--- src/rtl/avl_bus_n21.sv ---
// rtl/avl_bus_n21.sv - N-to-1 Avalon-style arbiter with burst lock and in-order read routing
// Optional macro AVL_BUS_N21_FIXED_PRIO_EN: lowest-index master wins instead of round-robin.
module avl_bus_n21 #(
  parameter int MASTER_NUM      = 4,
  parameter int RESP_FIFO_DEPTH = 4,
  parameter int BURST_WIDTH     = 8
) (
  input  logic                                   clk,
  input  logic                                   rest,
  input  logic [MASTER_NUM-1:0][31:0]            avl_in_address_i,
  input  logic [MASTER_NUM-1:0][3:0]             avl_in_byte_en_i,
  input  logic [MASTER_NUM-1:0]                  avl_in_read_i,
  input  logic [MASTER_NUM-1:0]                  avl_in_write_i,
  input  logic [MASTER_NUM-1:0][31:0]            avl_in_write_data_i,
  input  logic [MASTER_NUM-1:0]                  avl_in_begin_burst_transfer_i,
  input  logic [MASTER_NUM-1:0][BURST_WIDTH-1:0] avl_in_burst_count_i,
  output logic [MASTER_NUM-1:0]                  avl_in_request_ready_o,
  output logic [MASTER_NUM-1:0][31:0]            avl_in_read_data_o,
  output logic [MASTER_NUM-1:0]                  avl_in_read_data_valid_o,
  input  logic [MASTER_NUM-1:0]                  avl_in_resp_ready_i,
  output logic [31:0]                            avl_out_address_o,
  output logic [3:0]                             avl_out_byte_en_o,
  output logic                                   avl_out_read_o,
  output logic                                   avl_out_write_o,
  output logic [31:0]                            avl_out_write_data_o,
  output logic                                   avl_out_begin_burst_transfer_o,
  output logic [BURST_WIDTH-1:0]                 avl_out_burst_count_o,
  input  logic                                   avl_out_request_ready_i,
  input  logic [31:0]                            avl_out_read_data_i,
  input  logic                                   avl_out_read_data_valid_i,
  output logic                                   avl_out_resp_ready_o
);

  typedef enum logic {ST_OPEN, ST_LOCKED} lock_state_e;

  // Read data is broadcast; only the valid strobe is steered.
  always_comb begin
    for (int i = 0; i < MASTER_NUM; i++) avl_in_read_data_o[i] = avl_out_read_data_i;
  end

  if (MASTER_NUM == 1) begin : g_pass
    // Single master: wires straight through, nothing to arbitrate or route.
    always_comb begin
      avl_out_address_o              = avl_in_address_i[0];
      avl_out_byte_en_o              = avl_in_byte_en_i[0];
      avl_out_read_o                 = avl_in_read_i[0];
      avl_out_write_o                = avl_in_write_i[0];
      avl_out_write_data_o           = avl_in_write_data_i[0];
      avl_out_begin_burst_transfer_o = avl_in_begin_burst_transfer_i[0];
      avl_out_burst_count_o          = avl_in_burst_count_i[0];
      avl_in_request_ready_o[0]      = avl_out_request_ready_i & ~rest;
      avl_in_read_data_valid_o[0]    = avl_out_read_data_valid_i & ~rest;
      avl_out_resp_ready_o           = avl_in_resp_ready_i[0];
    end
  end else begin : g_arb
    localparam int IDW = $clog2(MASTER_NUM);
    localparam int PW  = $clog2(RESP_FIFO_DEPTH);

    lock_state_e            state_q, state_d;
    logic [IDW-1:0]         owner_q, owner_d;
    logic [BURST_WIDTH-1:0] wcnt_q, wcnt_d;

    logic [IDW-1:0]         fifo_id_q    [RESP_FIFO_DEPTH];
    logic [BURST_WIDTH-1:0] fifo_beats_q [RESP_FIFO_DEPTH];
    logic [PW-1:0]          wr_ptr_q, rd_ptr_q;
    logic [PW:0]            count_q;
    logic [BURST_WIDTH-1:0] rcnt_q;

    logic [MASTER_NUM-1:0]  req;
    logic                   sel_found;
    logic [IDW-1:0]         sel_id;
    logic                   gnt_valid;
    logic [IDW-1:0]         gnt_id;
    logic                   g_read, g_write, cmd_ready, rd_acc, wr_acc;
    logic                   fifo_empty, fifo_full, can_push, beat_done, pop;
    logic [IDW-1:0]         head_id;
    logic [BURST_WIDTH-1:0] head_beats, push_beats;

    assign req = avl_in_read_i | avl_in_write_i;

`ifdef AVL_BUS_N21_FIXED_PRIO_EN
    // Fixed priority: lowest requesting index wins.
    always_comb begin
      sel_found = 1'b0;
      sel_id    = '0;
      for (int k = 0; k < MASTER_NUM; k++) begin
        if (!sel_found && req[k]) begin
          sel_found = 1'b1;
          sel_id    = IDW'(k);
        end
      end
    end
`else
    // rr_ptr holds the first index to search, i.e. last_winner + 1.
    logic [IDW-1:0] rr_ptr_q, rr_ptr_d;
    logic [IDW:0]   rr_idx;

    // Round-robin search starting at rr_ptr, wrapping modulo MASTER_NUM.
    always_comb begin
      sel_found = 1'b0;
      sel_id    = '0;
      rr_idx    = '0;
      for (int k = 0; k < MASTER_NUM; k++) begin
        rr_idx = {1'b0, rr_ptr_q} + (IDW+1)'(k);
        if (rr_idx >= (IDW+1)'(MASTER_NUM)) rr_idx = rr_idx - (IDW+1)'(MASTER_NUM);
        if (!sel_found && req[rr_idx[IDW-1:0]]) begin
          sel_found = 1'b1;
          sel_id    = rr_idx[IDW-1:0];
        end
      end
    end

    // Pointer only advances on commands accepted outside a locked burst.
    always_comb begin
      rr_ptr_d = rr_ptr_q;
      if (state_q == ST_OPEN && (rd_acc || wr_acc))
        rr_ptr_d = (gnt_id == IDW'(MASTER_NUM - 1)) ? '0 : gnt_id + IDW'(1);
    end

    // Round-robin pointer register.
    always_ff @(posedge clk or posedge rest) begin
      if (rest) rr_ptr_q <= '0;
      else      rr_ptr_q <= rr_ptr_d;
    end
`endif

    // While locked only the owner's write beats are granted.
    always_comb begin
      if (state_q == ST_LOCKED) begin
        gnt_id    = owner_q;
        gnt_valid = avl_in_write_i[owner_q];
      end else begin
        gnt_id    = sel_id;
        gnt_valid = sel_found;
      end
    end

    assign head_id    = fifo_id_q[rd_ptr_q];
    assign head_beats = fifo_beats_q[rd_ptr_q];
    assign fifo_empty = (count_q == '0);
    assign fifo_full  = (count_q == (PW+1)'(RESP_FIFO_DEPTH));
    assign beat_done  = !fifo_empty && avl_out_read_data_valid_i && avl_in_resp_ready_i[head_id];
    assign pop        = beat_done && ((rcnt_q + BURST_WIDTH'(1)) == head_beats);
    // A full FIFO still takes a read in the cycle its head entry retires.
    assign can_push   = !fifo_full || pop;

    assign g_read     = gnt_valid && (state_q == ST_OPEN) && avl_in_read_i[gnt_id];
    assign g_write    = gnt_valid && avl_in_write_i[gnt_id];
    assign cmd_ready  = avl_out_request_ready_i && (!g_read || can_push);
    assign rd_acc     = g_read && cmd_ready;
    assign wr_acc     = g_write && cmd_ready;
    assign push_beats = (avl_in_burst_count_i[gnt_id] == '0) ? BURST_WIDTH'(1)
                                                             : avl_in_burst_count_i[gnt_id];

    // Command mux, ready steering and response valid steering.
    always_comb begin
      avl_out_address_o              = '0;
      avl_out_byte_en_o              = '0;
      avl_out_read_o                 = 1'b0;
      avl_out_write_o                = 1'b0;
      avl_out_write_data_o           = '0;
      avl_out_begin_burst_transfer_o = 1'b0;
      avl_out_burst_count_o          = '0;
      avl_in_request_ready_o         = '0;
      avl_in_read_data_valid_o       = '0;
      avl_out_resp_ready_o           = 1'b0;
      if (gnt_valid) begin
        avl_out_address_o              = avl_in_address_i[gnt_id];
        avl_out_byte_en_o              = avl_in_byte_en_i[gnt_id];
        avl_out_read_o                 = g_read && can_push;
        avl_out_write_o                = g_write;
        avl_out_write_data_o           = avl_in_write_data_i[gnt_id];
        avl_out_begin_burst_transfer_o = avl_in_begin_burst_transfer_i[gnt_id];
        avl_out_burst_count_o          = avl_in_burst_count_i[gnt_id];
        if (!rest) avl_in_request_ready_o[gnt_id] = cmd_ready;
      end
      if (!fifo_empty) begin
        avl_out_resp_ready_o = avl_in_resp_ready_i[head_id];
        if (!rest) avl_in_read_data_valid_o[head_id] = avl_out_read_data_valid_i;
      end
    end

    // Burst lock next state: a multi-beat write holds the grant until its last beat.
    always_comb begin
      state_d = state_q;
      owner_d = owner_q;
      wcnt_d  = wcnt_q;
      case (state_q)
        ST_OPEN: begin
          if (wr_acc && avl_in_begin_burst_transfer_i[gnt_id] &&
              avl_in_burst_count_i[gnt_id] > BURST_WIDTH'(1)) begin
            state_d = ST_LOCKED;
            owner_d = gnt_id;
            wcnt_d  = avl_in_burst_count_i[gnt_id] - BURST_WIDTH'(1);
          end
        end
        ST_LOCKED: begin
          if (wr_acc) begin
            wcnt_d = wcnt_q - BURST_WIDTH'(1);
            if (wcnt_q == BURST_WIDTH'(1)) state_d = ST_OPEN;
          end
        end
        default: state_d = ST_OPEN;
      endcase
    end

    // Burst lock registers.
    always_ff @(posedge clk or posedge rest) begin
      if (rest) begin
        state_q <= ST_OPEN;
        owner_q <= '0;
        wcnt_q  <= '0;
      end else begin
        state_q <= state_d;
        owner_q <= owner_d;
        wcnt_q  <= wcnt_d;
      end
    end

    // Response routing FIFO of {master id, beat count} plus head beat counter.
    always_ff @(posedge clk or posedge rest) begin
      if (rest) begin
        wr_ptr_q <= '0;
        rd_ptr_q <= '0;
        count_q  <= '0;
        rcnt_q   <= '0;
        for (int i = 0; i < RESP_FIFO_DEPTH; i++) begin
          fifo_id_q[i]    <= '0;
          fifo_beats_q[i] <= '0;
        end
      end else begin
        if (rd_acc) begin
          fifo_id_q[wr_ptr_q]    <= gnt_id;
          fifo_beats_q[wr_ptr_q] <= push_beats;
          wr_ptr_q               <= wr_ptr_q + PW'(1);
        end
        if (beat_done) rcnt_q <= pop ? '0 : rcnt_q + BURST_WIDTH'(1);
        if (pop) rd_ptr_q <= rd_ptr_q + PW'(1);
        case ({rd_acc, pop})
          2'b10:   count_q <= count_q + (PW+1)'(1);
          2'b01:   count_q <= count_q - (PW+1)'(1);
          default: count_q <= count_q;
        endcase
      end
    end
  end

endmodule
--- config.mk ---
export PLATFORM = asap7
export DESIGN_NAME = avl_bus_n21
export DESIGN_NICKNAME = d
export VERILOG_FILES = /design/src/rtl/avl_bus_n21.sv
export SDC_FILE = /design/constraint.sdc
export NUM_CORES = 1
export LEC_CHECK = 0
export ABC_AREA = 1
export ABC_CLOCK_PERIOD_IN_PS = 950
export BUFFER_PORTS_ARGS = -buffer_cell BUFx2_ASAP7_75t_R
export CAP_MARGIN = 20
export CORE_AREA = 1.2 1.2 22.6 24.9
export CORNER = WC
export CTS_BUF_LIST = BUFx4_ASAP7_75t_R BUFx8_ASAP7_75t_R
export CTS_CLUSTER_SIZE = 12
export DETAILED_ROUTE_END_ITERATION = 16
export DIE_AREA = 0 0 23.8 26.1
export PLACE_DENSITY = 0.61
export RECOVER_POWER = 25
export REMOVE_ABC_BUFFERS = 1
export SLEW_MARGIN = 5
export SYNTH_ARGS = -nofsm -noshare
export SYNTH_HDL_FRONTEND = slang
export SYNTH_SLANG_ARGS = --single-unit
--- constraint.sdc ---
# times in ps, capacitances in fF
create_clock -name clk -period 950 [get_ports clk]
set_input_delay 47.5 -clock clk [delete_from_list [all_inputs] [get_ports clk]]
set_output_delay 47.5 -clock clk [all_outputs]
set_load 0.5 [all_outputs]
==> metrics.md, run 1 <==
| Metric | Value |
|---|---|
| Status | `finished, violations left` |
| Failing checks | `slew limit` |
| Layout Nets | `1748` |
| First-pass DRT Iterations | `4` |
| List of most frequent post-synthesis cells | `BUFx2, AO22x1, NOR2x1, INVx1` |
| Req. time, crit path | `903 ps` |
| Post-synth top area share | `0.208` |
| Total track usage | `0.0938` |
| Final setup fails | `0` |
| Most instantiated library cell after synthesis | `BUFx2` |
| Sequential share of the synthesized area | `0.208` |
| Slowest stage cell, crit path | `DFFASRHQNx1` |
| FF-to-FF End | `g_arb.wcnt_q[6]` |
| I/O pins | `572` |
| ANT cells | `0` |
| CTS Hold Bufs | `0` |
| Skew final | `4.60 ps` |
| Simple-Gate Fraction of Synth Area | `0.209` |
| Yosys top cell by area | `DFFASRHQNx1` |
| Die area | `621 um2` |
| Post-synthesis adder-cell area fraction | `0` |
| Cell Area, Placed | `149 um2` |
| CP Launch Type | `flop` |
| Routed WL | `5030 um` |
| Via-to-Cell Ratio | `7.24` |
| Fin. max-slew vios | `28` |
| Vias in the first global route | `10900` |
| HP Class | `input pin to flop` |
| Clk slew on worst S/H paths | `22 ps` |
| Syn Area/Cell | `0.115 um2` |
| Area fraction in compound gates after synthesis | `0.403` |
| Dpl hpwl | `4330 um` |
| Remaining antenna violation count | `0` |
| Largest family of logic cells by synthesized area | `compound AO/OA/AOI/OAI gates` |
| Fmax | `1.08 GHz` |
| Die width | `23.8 um` |
| Initial Utilization | `0.247` |
| Unique masters post-synth | `35` |
| Hold Fails Final Rpt | `0` |
| Mapped Cells | `1076` |
| Gp weighted congestion | `0.652` |
| Mapped cell area | `124 um2` |
| CTS sink count | `68` |
| WHS Endpoint | `g_arb.count_q[1]` |
| Row cnt | `87` |
| Largest net degree at the start of global routing | `71` |
| WL/cell | `3.20 um` |
| TritonCTS clock tree | `built` |
| CP max FO | `70` |
| Worst-margin pin slew | `388 ps` |
| Total CTS buffers | `9` |
| Unrepaired setup endpoints after global routing | `no` |
| Relative slew slack | `-0.213` |
| Reg-to-reg slack, setup | `57 ps` |
| Vias | `11400` |
| Area grow syn2layout | `21.9%` |
| Latest clock arrival within the worst-skew pair | `77 ps` |
| XOR/XNOR Fraction of Synth Area | `0.0234` |
| First-pass GRT wire length | `6990 um` |
| Setup crit end kind | `output port` |
| CP peak stage delay | `92 ps` |
| Synth Warn # | `1` |
| R2R depth | `19` |
| Area contributors post-synth | `DFFASRHQNx1, AO22x1, BUFx2` |
| WP data arrival | `876 ps` |
| Die height | `26.1 um` |
| Layout cell share with drive strength beyond 1 | `0.438` |
| Worst Hold Path Cells | `4` |
| Max-cap violations | `0` |
| Final Critical Period | `923 ps` |
| HP Start | `avl_out_request_ready_i` |
| Core area | `501 um2` |
| Synth async-reset ratio | `1.00` |
| Crit-path most repeated cell | `NOR2x1` |
| CP Cell Sequence | `BUFx2 > OAI21x1 > NAND2x1 > NOR2x1 > NOR2x1 > OAI21x1 > NOR2x1 > OAI21x1 > BUFx2 > NOR2x1 > BUFx4f > AO22x1 > OA21x2 > BUFx2` |
| Grt ovf | `0` |
| Final Cycle Share | `0.972` |
| Clk root buf | `BUFx8` |
| DRC viols | `0` |
| IO Port Bufs | `411` |
| CTS Buffer Depth | `2` |
| Prevailing post-synth register cell | `DFFASRHQNx1` |
| H-tree depth | `3` |
| Critical path type | `flop to output port` |
| Final Util | `0.301` |
| Yosys reg bits | `68` |
| Reg2Reg Launch Point | `g_arb.rr_ptr_q[0]` |
| Final Cell Area | `151 um2` |
| Iter 0 DRT Violations | `178` |
[stage by stage]
stage          setup slack [ps]  std cells  hold WS, ps  TNS, ps
2_1_floorplan              -428        946         76.2   -25515
3_3_place_gp               77.1       1555         93.4        0
3_5_place_dp               65.3       1555         95.0        0
4_1_cts                    15.2       1571         10.6        0
5_1_grt                    1.44       1571         43.1        0
6_report                   26.5       1571         45.4        0
[how the worst max path moves through the flow]
stage / to / cells past startpoint / startpoint
2_1_floorplan: g_arb.wcnt_q[0] / 10 / g_arb.state_q
3_3_place_gp: g_arb.wcnt_q[6] / 19 / g_arb.rr_ptr_q[0]
3_5_place_dp: g_arb.wcnt_q[6] / 19 / g_arb.rr_ptr_q[0]
4_1_cts: avl_out_write_data_o[14] / 14 / g_arb.rr_ptr_q[0]
5_1_grt: avl_out_write_data_o[14] / 14 / g_arb.rr_ptr_q[0]
6_report: avl_out_write_data_o[4] / 14 / g_arb.rr_ptr_q[0]
[cells by family (layout without fill, tap and decap cells)]
| kind of cell | count (synthesis) | after routing |
|---|---|---|
| flip-flops | 68 | 68 |
| XOR/XNOR | 18 | 18 |
| AO/OA/AOI/OAI | 432 | 432 |
| AND/OR/NAND/NOR | 266 | 266 |
| buffers and inverters | 291 | 545 |
| other | 1 | 68 |
[layer usage]
layer	track usage	part of all wire	wire, um
M7	0	0.00020	1
M6	0.0294	0.032	161
M5	0.0292	0.069	345
M4	0.0770	0.17	847
M3	0.181	0.44	2230
M2	0.158	0.29	1450
[repair_timing]
action                     CTS  global route
setup endpoints to repair    0            65
setup buffers                0             0
gates resized for setup      0             4
[registers in the layout (all words and copies together), names as in the netlist]
register            cells
g_arb.rcnt_q            8
g_arb.owner_q           2
g_arb.fifo_beats_q     32
g_arb.wcnt_q            8
g_arb.state_q           1
g_arb.wr_ptr_q          2
g_arb.rd_ptr_q          2
g_arb.fifo_id_q         8
g_arb.count_q           3
g_arb.rr_ptr_q          2
[cells in the final DEF (no fill, tap or decap), drive strengths merged, types with 3 or more instances in the layout]
cell and n:
BUF 446, AO22 140, NOR2 104, INV 99
NAND2 91, OAI21 83, OA21 83, DFFASRHQN 68
TIEHI 68, AO21 55, AOI21 50, AND2 26
NAND3 19, XOR2 16, AND3 15, OA211 8
OAI22 6, OR2 4, AOI22 3, NOR3 3
[critical path: cells and delay by family, from the launching register on]
kind,cells,cell delay (ps)
AOI/OAI and AO/OA,5,228
and+or+nand+nor,5,178
buffers and inverters,4,257
DFF,1,92
[cell type report]
cell class / instances / area (um2)
fillers: 2355 / 350
multi-input cells: 716 / 78.7
repair buffers: 435 / 32.1
flip-flops and latches: 68 / 25.8
well taps: 174 / 5.07
inverters: 94 / 4.21
tie cells: 68 / 2.97
clock buffers: 11 / 1.85
clock inverters: 5 / 0.321
Power of run 1 is not shown: default switching activity piles up to over one toggle a cycle in this logic, so the estimate is an artifact.
==> inputs of run 2 (changes only) <==
--- a/config.mk
+++ b/config.mk
@@ -6,7 +6,7 @@
 export NUM_CORES = 1
 export LEC_CHECK = 0
 export ABC_AREA = 1
-export ABC_CLOCK_PERIOD_IN_PS = 950
+export ABC_CLOCK_PERIOD_IN_PS = 750
 export BUFFER_PORTS_ARGS = -buffer_cell BUFx2_ASAP7_75t_R
 export CAP_MARGIN = 20
 export CORE_AREA = 1.2 1.2 22.6 24.9
@@ -15,7 +15,7 @@
 export CTS_CLUSTER_SIZE = 12
 export DETAILED_ROUTE_END_ITERATION = 16
 export DIE_AREA = 0 0 23.8 26.1
-export PLACE_DENSITY = 0.61
+export PLACE_DENSITY = 0.63
 export RECOVER_POWER = 25
 export REMOVE_ABC_BUFFERS = 1
 export SLEW_MARGIN = 5
==> constraint.sdc (replaced) <==
# times in ps, capacitances in fF
create_clock -name clk -period 750 [get_ports clk]
set_input_delay 37.5 -clock clk [delete_from_list [all_inputs] [get_ports clk]]
set_output_delay 37.5 -clock clk [all_outputs]
set_load 0.5 [all_outputs]
==> metrics.md, run 2 (synthesis results as in run 1) <==
| Metric | Value |
|---|---|
| Crit-path most repeated cell | `OAI21x1 (was NOR2x1)` |
| Setup Slack @ Placement | `-14.6 ps (was 65.3 ps)` |
| CP Launch Type | `flop (unchanged)` |
| CTS sink count | `68 (unchanged)` |
| Iter 0 DRT Violations | `216 (was 178)` |
| Slowest stage cell, crit path | `DFFASRHQNx1 (unchanged)` |
| Slack of the critical path | `-10.3 ps (was 26.5 ps)` |
| Status | `finished, violations left (unchanged)` |
| First-pass GRT wire length | `7160 um (was 6990 um)` |
| I/O pins | `572 (unchanged)` |
| Vias | `12200 (was 11400)` |
| Hold Fails Final Rpt | `0 (unchanged)` |
| Fmax | `1.32 GHz` |
| Total CTS buffers | `9 (unchanged)` |
| Layout Nets | `1902 (was 1748)` |
| Layout cell share with drive strength beyond 1 | `0.529 (was 0.438)` |
| CP peak stage delay | `112 ps (was 92 ps)` |
| Total track usage | `0.0954 (was 0.0938)` |
| Die area | `621 um2 (unchanged)` |
| Via-to-Cell Ratio | `7.05 (was 7.24)` |
| Row cnt | `87 (unchanged)` |
| ANT cells | `0 (unchanged)` |
| Most common cell after layout, fill and taps aside | `BUFx2 (unchanged)` |
| Latest clock arrival within the worst-skew pair | `79 ps (was 77 ps)` |
| Max FFs per register | `32 (unchanged)` |
| Most frequent cells in the layout | `BUFx2, AO22x1, INVx1 (was BUFx2, AO22x1, NOR2x1)` |
| WP data arrival | `723 ps (was 876 ps)` |
| First-pass DRT Iterations | `4 (unchanged)` |
| DRC viols | `0 (unchanged)` |
| WL/cell | `3.04 um (was 3.20 um)` |
| CP max FO | `33 (was 70)` |
| TritonCTS clock tree | `built (unchanged)` |
| Req. time, crit path | `713 ps (was 903 ps)` |
| Routed WL | `5250 um (was 5030 um)` |
| Setup crit end kind | `output port (unchanged)` |
| Reg-to-reg slack, setup | `-9 ps (was 57 ps)` |
| CP Cell Sequence | `INVx2 > OAI21x1 > NAND2x1 > NOR2x1 > NAND2x1 > OAI21x1 > NOR2x1 > OAI21x1 > BUFx6f > INVx4 > BUFx6f > NOR2x2 > BUFx10 > AO22x2 > OA21x2 > BUFx2 (was BUFx2 > OAI21x1 > NAND2x1 > NOR2x1 > NOR2x1 > OAI21x1 > NOR2x1 > OAI21x1 > BUFx2 > NOR2x1 > BUFx4f > AO22x1 > OA21x2 > BUFx2)` |
| Dpl hpwl | `4300 um (was 4330 um)` |
| Die width | `23.8 um (unchanged)` |
| Area grow syn2layout | `37.7% (was 21.9%)` |
| IO Port Bufs | `411 (unchanged)` |
| Fill count | `2356 (was 2355)` |
| HP Class | `input pin to flop (unchanged)` |
| Clk slew on worst S/H paths | `27 ps (was 22 ps)` |
| Vias in the first global route | `11500 (was 10900)` |
| Core area | `501 um2 (unchanged)` |
| H-tree depth | `3 (unchanged)` |
| Skew final | `5.77 ps (was 4.60 ps)` |
| Final Cycle Share | `1.01` |
| Remaining antenna violation count | `0 (unchanged)` |
| Gp weighted congestion | `0.596 (was 0.652)` |
| Fin. max-slew vios | `0 (was 28)` |
| Grt ovf | `0 (unchanged)` |
| CTS Buffer Depth | `2 (unchanged)` |
| Critical path type | `flop to output port (unchanged)` |
| Unrepaired setup endpoints after global routing | `yes (was no)` |
| Final setup fails | `67 (was 0)` |
| Clk root buf | `BUFx8 (unchanged)` |
| Initial Utilization | `0.247 (unchanged)` |
| Relative slew slack | `0.207 (was -0.213)` |
| Max-cap violations | `0 (unchanged)` |
| Failing checks | `setup timing (was slew limit)` |
| Most flops, register | `g_arb.fifo_beats_q (unchanged)` |
| Largest net degree at the start of global routing | `67 (was 71)` |
| Final Critical Period | `760 ps` |
| Die height | `26.1 um (unchanged)` |
| Worst-margin pin slew | `254 ps (was 388 ps)` |
## run 2: path summary, 6_finish.rpt
kind | start | endpoint | depth (start not counted)
setup / recovery | g_arb.rr_ptr_q[0] | avl_out_write_data_o[17] | 16
hold / removal | avl_out_request_ready_i | g_arb.count_q[2] | 4
setup reg to reg | g_arb.rr_ptr_q[0] | g_arb.wcnt_q[5] | 20
hold reg to reg | g_arb.count_q[1] | g_arb.count_q[1] | 1
max in group asynchronous | rest | g_arb.fifo_beats_q[13] | 4
min in group asynchronous | rest | g_arb.rr_ptr_q[1] | 3
## run 2: critical path: cells and delay by family, from the launching register on
kind | cells | cell delay (ps)
flops | 1 | 112
compound gates | 5 | 162
buf+inv | 6 | 207
simple gates | 5 | 156
## run 2: timing repair
| item | CTS | global route |
|---|---|---|
| hold buffers | 1 | 0 |
| pin swaps | 26 | 70 |
| gates resized for setup | 82 | 93 |
| cloned | 6 | 6 |
| setup buffers | 35 | 38 |
| hold endpoints to repair | 14 | 0 |
| setup endpoints to repair | 120 | 140 |
## run 2: through the flow
stage / area, um2 / hold WS, ps / TNS, ps / utilization / instances
after CTS: 164 / 6.33 / -728 / 0.328 / 1683
after floorplan: 112 / 66.2 / -52683 / - / 946
after global placement: 155 / 70.1 / -48.2 / 0.310 / 1626
after global routing: 171 / 43.6 / -3061 / 0.340 / 1725
after detailed placement: 155 / 70.9 / -248 / 0.310 / 1626
final: 171 / 43.3 / -255 / 0.340 / 1725
## run 2: cell type report
cell class	count	area, um2	area share
inverter	94	4.26	0.0250
timing repair buffer	588	49.2	0.288
tap	174	5.07	0.0297
tie	68	2.97	0.0174
sequential	68	25.8	0.151
multi-input combinational	717	80.6	0.473
clock inverter	7	1.14	0.00667
clock buffer	9	1.57	0.00923
## run 2: routing by layer
metal  track usage  vias to the layer above  wire (um)
M1               -                     4448          -
M2           0.164                     6244       1500
M3           0.182                      971       2350
M4          0.0750                      375        852
M5          0.0353                      104        398
M6          0.0258                       20        138
M7               0                        -          2
Power of run 2 is left out for the same reason.
==> inputs of run 3 (changes only) <==
--- a/config.mk
+++ b/config.mk
@@ -5,17 +5,16 @@
 export SDC_FILE = /design/constraint.sdc
 export NUM_CORES = 1
 export LEC_CHECK = 0
-export ABC_AREA = 1
-export ABC_CLOCK_PERIOD_IN_PS = 750
+export ABC_CLOCK_PERIOD_IN_PS = 850
 export BUFFER_PORTS_ARGS = -buffer_cell BUFx2_ASAP7_75t_R
 export CAP_MARGIN = 20
-export CORE_AREA = 1.2 1.2 22.6 24.9
+export CORE_AREA = 1.2 1.2 23.4 25.8
 export CORNER = WC
 export CTS_BUF_LIST = BUFx4_ASAP7_75t_R BUFx8_ASAP7_75t_R
 export CTS_CLUSTER_SIZE = 12
 export DETAILED_ROUTE_END_ITERATION = 16
-export DIE_AREA = 0 0 23.8 26.1
-export PLACE_DENSITY = 0.63
+export DIE_AREA = 0 0 24.6 27
+export PLACE_DENSITY = 0.6
 export RECOVER_POWER = 25
 export REMOVE_ABC_BUFFERS = 1
 export SLEW_MARGIN = 5
==> constraint.sdc (replaced) <==
# times in ps, capacitances in fF
create_clock -name clk -period 850 [get_ports clk]
set_input_delay 42.5 -clock clk [delete_from_list [all_inputs] [get_ports clk]]
set_output_delay 42.5 -clock clk [all_outputs]
set_load 0.5 [all_outputs]
==> metrics.md, run 3 <==
| Metric | Value |
|---|---|
| CP max FO | `89 (was 33)` |
| Routed WL | `5300 um (was 5250 um)` |
| First-pass GRT wire length | `7320 um (was 7160 um)` |
| ANT cells | `0 (unchanged)` |
| Grt ovf | `0 (unchanged)` |
| Most frequent cells in the layout | `BUFx2, AND2x2, OA211x2 (was BUFx2, AO22x1, INVx1)` |
| Setup crit start | `g_arb.rr_ptr_q[1] (was g_arb.rr_ptr_q[0])` |
| Reg2Reg Launch Point | `g_arb.rr_ptr_q[1] (was g_arb.rr_ptr_q[0])` |
| Mapped Cells | `1224 (was 1076)` |
| CTS Buffer Depth | `2 (unchanged)` |
| Synth async-reset ratio | `1.00 (unchanged)` |
| Total power | `981 uW` |
| Relative slew slack | `0.173 (was 0.207)` |
| Skew final | `4.24 ps (was 5.77 ps)` |
| Die area | `664 um2 (was 621 um2)` |
| Yosys reg bits | `68 (unchanged)` |
| Comb pwr share | `0.783` |
| Fin. max-slew vios | `0 (unchanged)` |
| Wire length on M4 | `1160 um (was 852 um)` |
| Most instantiated library cell after synthesis | `BUFx2 (unchanged)` |
| WL/cell | `3.25 um (was 3.04 um)` |
| IO Port Bufs | `411 (unchanged)` |
| Detail Route M3 WL | `1980 um (was 2350 um)` |
| Area contributors post-synth | `DFFASRHQNx1, AND2x2, BUFx2 (was DFFASRHQNx1, AO22x1, BUFx2)` |
| Cell Pwr Density | `6360 nW/um2` |
| R2R depth | `10 (was 20)` |
| CTS sink count | `68 (unchanged)` |
| Total track usage | `0.0918 (was 0.0954)` |
| Syn Area/Cell | `0.109 um2 (was 0.115 um2)` |
| Layout Nets | `1806 (was 1902)` |
| Core area | `538 um2 (was 501 um2)` |
| Yosys top cell by area | `DFFASRHQNx1 (unchanged)` |
| Unique masters post-synth | `42 (was 35)` |
| Hold Fails Final Rpt | `0 (unchanged)` |
| CP Launch Type | `flop (unchanged)` |
| Clock group share of total power | `0.065` |
| CTS Hold Bufs | `0 (was 1)` |
| Fin Hold WS | `20.6 ps (was 43.3 ps)` |
| Total CTS buffers | `9 (unchanged)` |
| Req. time, crit path | `808 ps (was 713 ps)` |
| Switching power | `408 uW` |
| Final setup fails | `0 (was 67)` |
| Sequential share of the synthesized area | `0.194 (was 0.208)` |
| Row cnt | `90 (was 87)` |
| Vias in the first global route | `11000 (was 11500)` |
| Post-synth top area share | `0.194 (was 0.208)` |
| HP Class | `input pin to async pin (was input pin to flop)` |
| Worst ir drop on vdd | `1890 uV` |
| Vias | `12000 (was 12200)` |
| Status | `finished clean (was finished, violations left)` |
| Final Cycle Share | `0.973` |
| Die width | `24.6 um (was 23.8 um)` |
| Synth Warn # | `1 (unchanged)` |
| I/O pins | `572 (unchanged)` |
| Largest net degree at the start of global routing | `90 (was 67)` |
| Gp weighted congestion | `0.590 (was 0.596)` |
| Dpl hpwl | `4490 um (was 4300 um)` |
| Worst-margin pin slew | `265 ps (was 254 ps)` |
| Iter 0 DRT Violations | `224 (was 216)` |
| Max-cap violations | `0 (unchanged)` |
| Initial Utilization | `0.248 (was 0.247)` |
| First-pass DRT Iterations | `4 (unchanged)` |
| Remaining antenna violation count | `0 (unchanged)` |
| Layout cell share with drive strength beyond 1 | `0.612 (was 0.529)` |
| WP data arrival | `785 ps (was 723 ps)` |
| Setup Buffers After CTS | `0 (was 35)` |
| Power Internal | `571 uW` |
| Final Critical Period | `827 ps` |
| TritonCTS clock tree | `built (unchanged)` |
| Via-to-Cell Ratio | `7.33 (was 7.05)` |
| Most common cell after layout, fill and taps aside | `BUFx2 (unchanged)` |
| Mapped cell area | `133 um2 (was 124 um2)` |
| M2 wire length | `1760 um (was 1500 um)` |
| FF-to-FF End | `g_arb.fifo_beats_q[23] (was g_arb.wcnt_q[5])` |
| Die height | `27 um (was 26.1 um)` |
| List of most frequent post-synthesis cells | `BUFx2, AND2x2, OA211x2, AO21x1, OR3x1 (was BUFx2, AO22x1, NOR2x1, INVx1)` |
| Latest clock arrival within the worst-skew pair | `77 ps (was 79 ps)` |
| H-tree depth | `3 (unchanged)` |
| Fmax | `1.21 GHz` |
| Net switching fraction of the power | `0.416` |
| Prevailing post-synth register cell | `DFFASRHQNx1 (unchanged)` |
| Most flops, register | `g_arb.fifo_beats_q (unchanged)` |
| Setup crit end kind | `output port (unchanged)` |
| Clk slew on worst S/H paths | `22 ps (was 27 ps)` |
| Critical path type | `flop to output port (unchanged)` |
| Clk root buf | `BUFx8 (unchanged)` |
| DRC viols | `0 (unchanged)` |
| Max FFs per register | `32 (unchanged)` |
| Reg-to-reg slack, setup | `32 ps (was -9 ps)` |
| Static leakage | `1780 nW` |
| Sequential share of power | `0.152` |
| Area grow syn2layout | `15.8% (was 37.7%)` |
| Unrepaired setup endpoints after global routing | `no (was yes)` |
-- run 3: cell types whose count changed after synthesis, moves of 77 or more --
cell and delta:
OA211x2 +90, AO22x1 -138, NOR2x1 -78, AND2x2 +233, OR3x1 +77, BUFx2 +90
-- run 3: metal layers --
metal  GRT usage  part of all wire  vias up
M7             0           0.00019        -
M1             -                 -     4368
M3         0.145              0.37     1031
M6        0.0316             0.036       14
M4         0.102              0.22      298
M2         0.175              0.33     6135
M5        0.0189             0.040      123
-- run 3: kinds of logic after synthesis --
kind of cell,Yosys count,synth area share
AOI/OAI and AO/OA,310,0.265
buffers and inverters,335,0.179
xor gates and xnor gates,26,0.0313
and+or+nand+nor,484,0.331
DFF,68,0.194
other,1,0.000328
-- run 3: repair_timing --
item / CTS / global route
pin swaps: 0 / 1
gates resized for setup: 1 / 2
setup endpoints to repair: 3 / 37
gates cloned: 0 / 1
-- run 3: power groups by stage --
| stage | clock, mW | sequential [mW] | combinational, mW |
|---|---|---|---|
| after floorplan | 0 | 0.151 | 0.594 |
| final | 0.0636 | 0.149 | 0.768 |
| after global routing | 0.0671 | 0.151 | 0.813 |
| after global placement | 0 | 0.150 | 0.772 |
| after detailed placement | 0 | 0.151 | 0.776 |
| after CTS | 0.0649 | 0.149 | 0.776 |
-- run 3: critical path, cell delays in order (launching register included) --
cell and delay [ps]:
DFFASRHQNx1 127, NOR2x1 35, AO21x1 36, OR4x1 112
AND3x1 51, BUFx5 72, AND2x2 72, OR3x1 44
OA211x2 63, BUFx2 37
-- run 3: through the flow --
stage | instances | TNS [ps] | instance area (um2) | utilization | worst slack (ps)
floorplan | 1001 | -36672 | 114 | - | -343
global placement | 1618 | 0 | 152 | 0.282 | 62.8
detailed placement | 1618 | 0 | 152 | 0.282 | 51.0
CTS | 1632 | 0 | 154 | 0.286 | 1.72
global route | 1633 | 0 | 154 | 0.287 | 1.66
finish | 1633 | 0 | 154 | 0.287 | 22.8
-- run 3: area by class of cell --
type | count | area, um2
sequential | 68 | 25.8
inverter | 45 | 2.01
fill | 2555 | 384
multi-input combinational | 821 | 83.7
timing repair buffer | 437 | 32.3
tie | 68 | 2.97
clock inverter | 2 | 0.117
clock buffer | 12 | 2.10
tap | 180 | 5.25
-- run 3: worst max-delay path by stage --
| stage | endpoint | slack (ps) | cells past startpoint |
|---|---|---|---|
| global route | avl_in_request_ready_o[0] | 2 | 13 |
| CTS | avl_out_write_data_o[6] | 2 | 9 |
| detailed placement | g_arb.fifo_id_q[5] | 51 | 11 |
| floorplan | g_arb.fifo_beats_q[7] | -343 | 10 |
| finish | avl_out_write_data_o[9] | 23 | 9 |
| global placement | g_arb.fifo_beats_q[23] | 63 | 10 |
No activity file was read; power rests on OpenSTA's default activity.
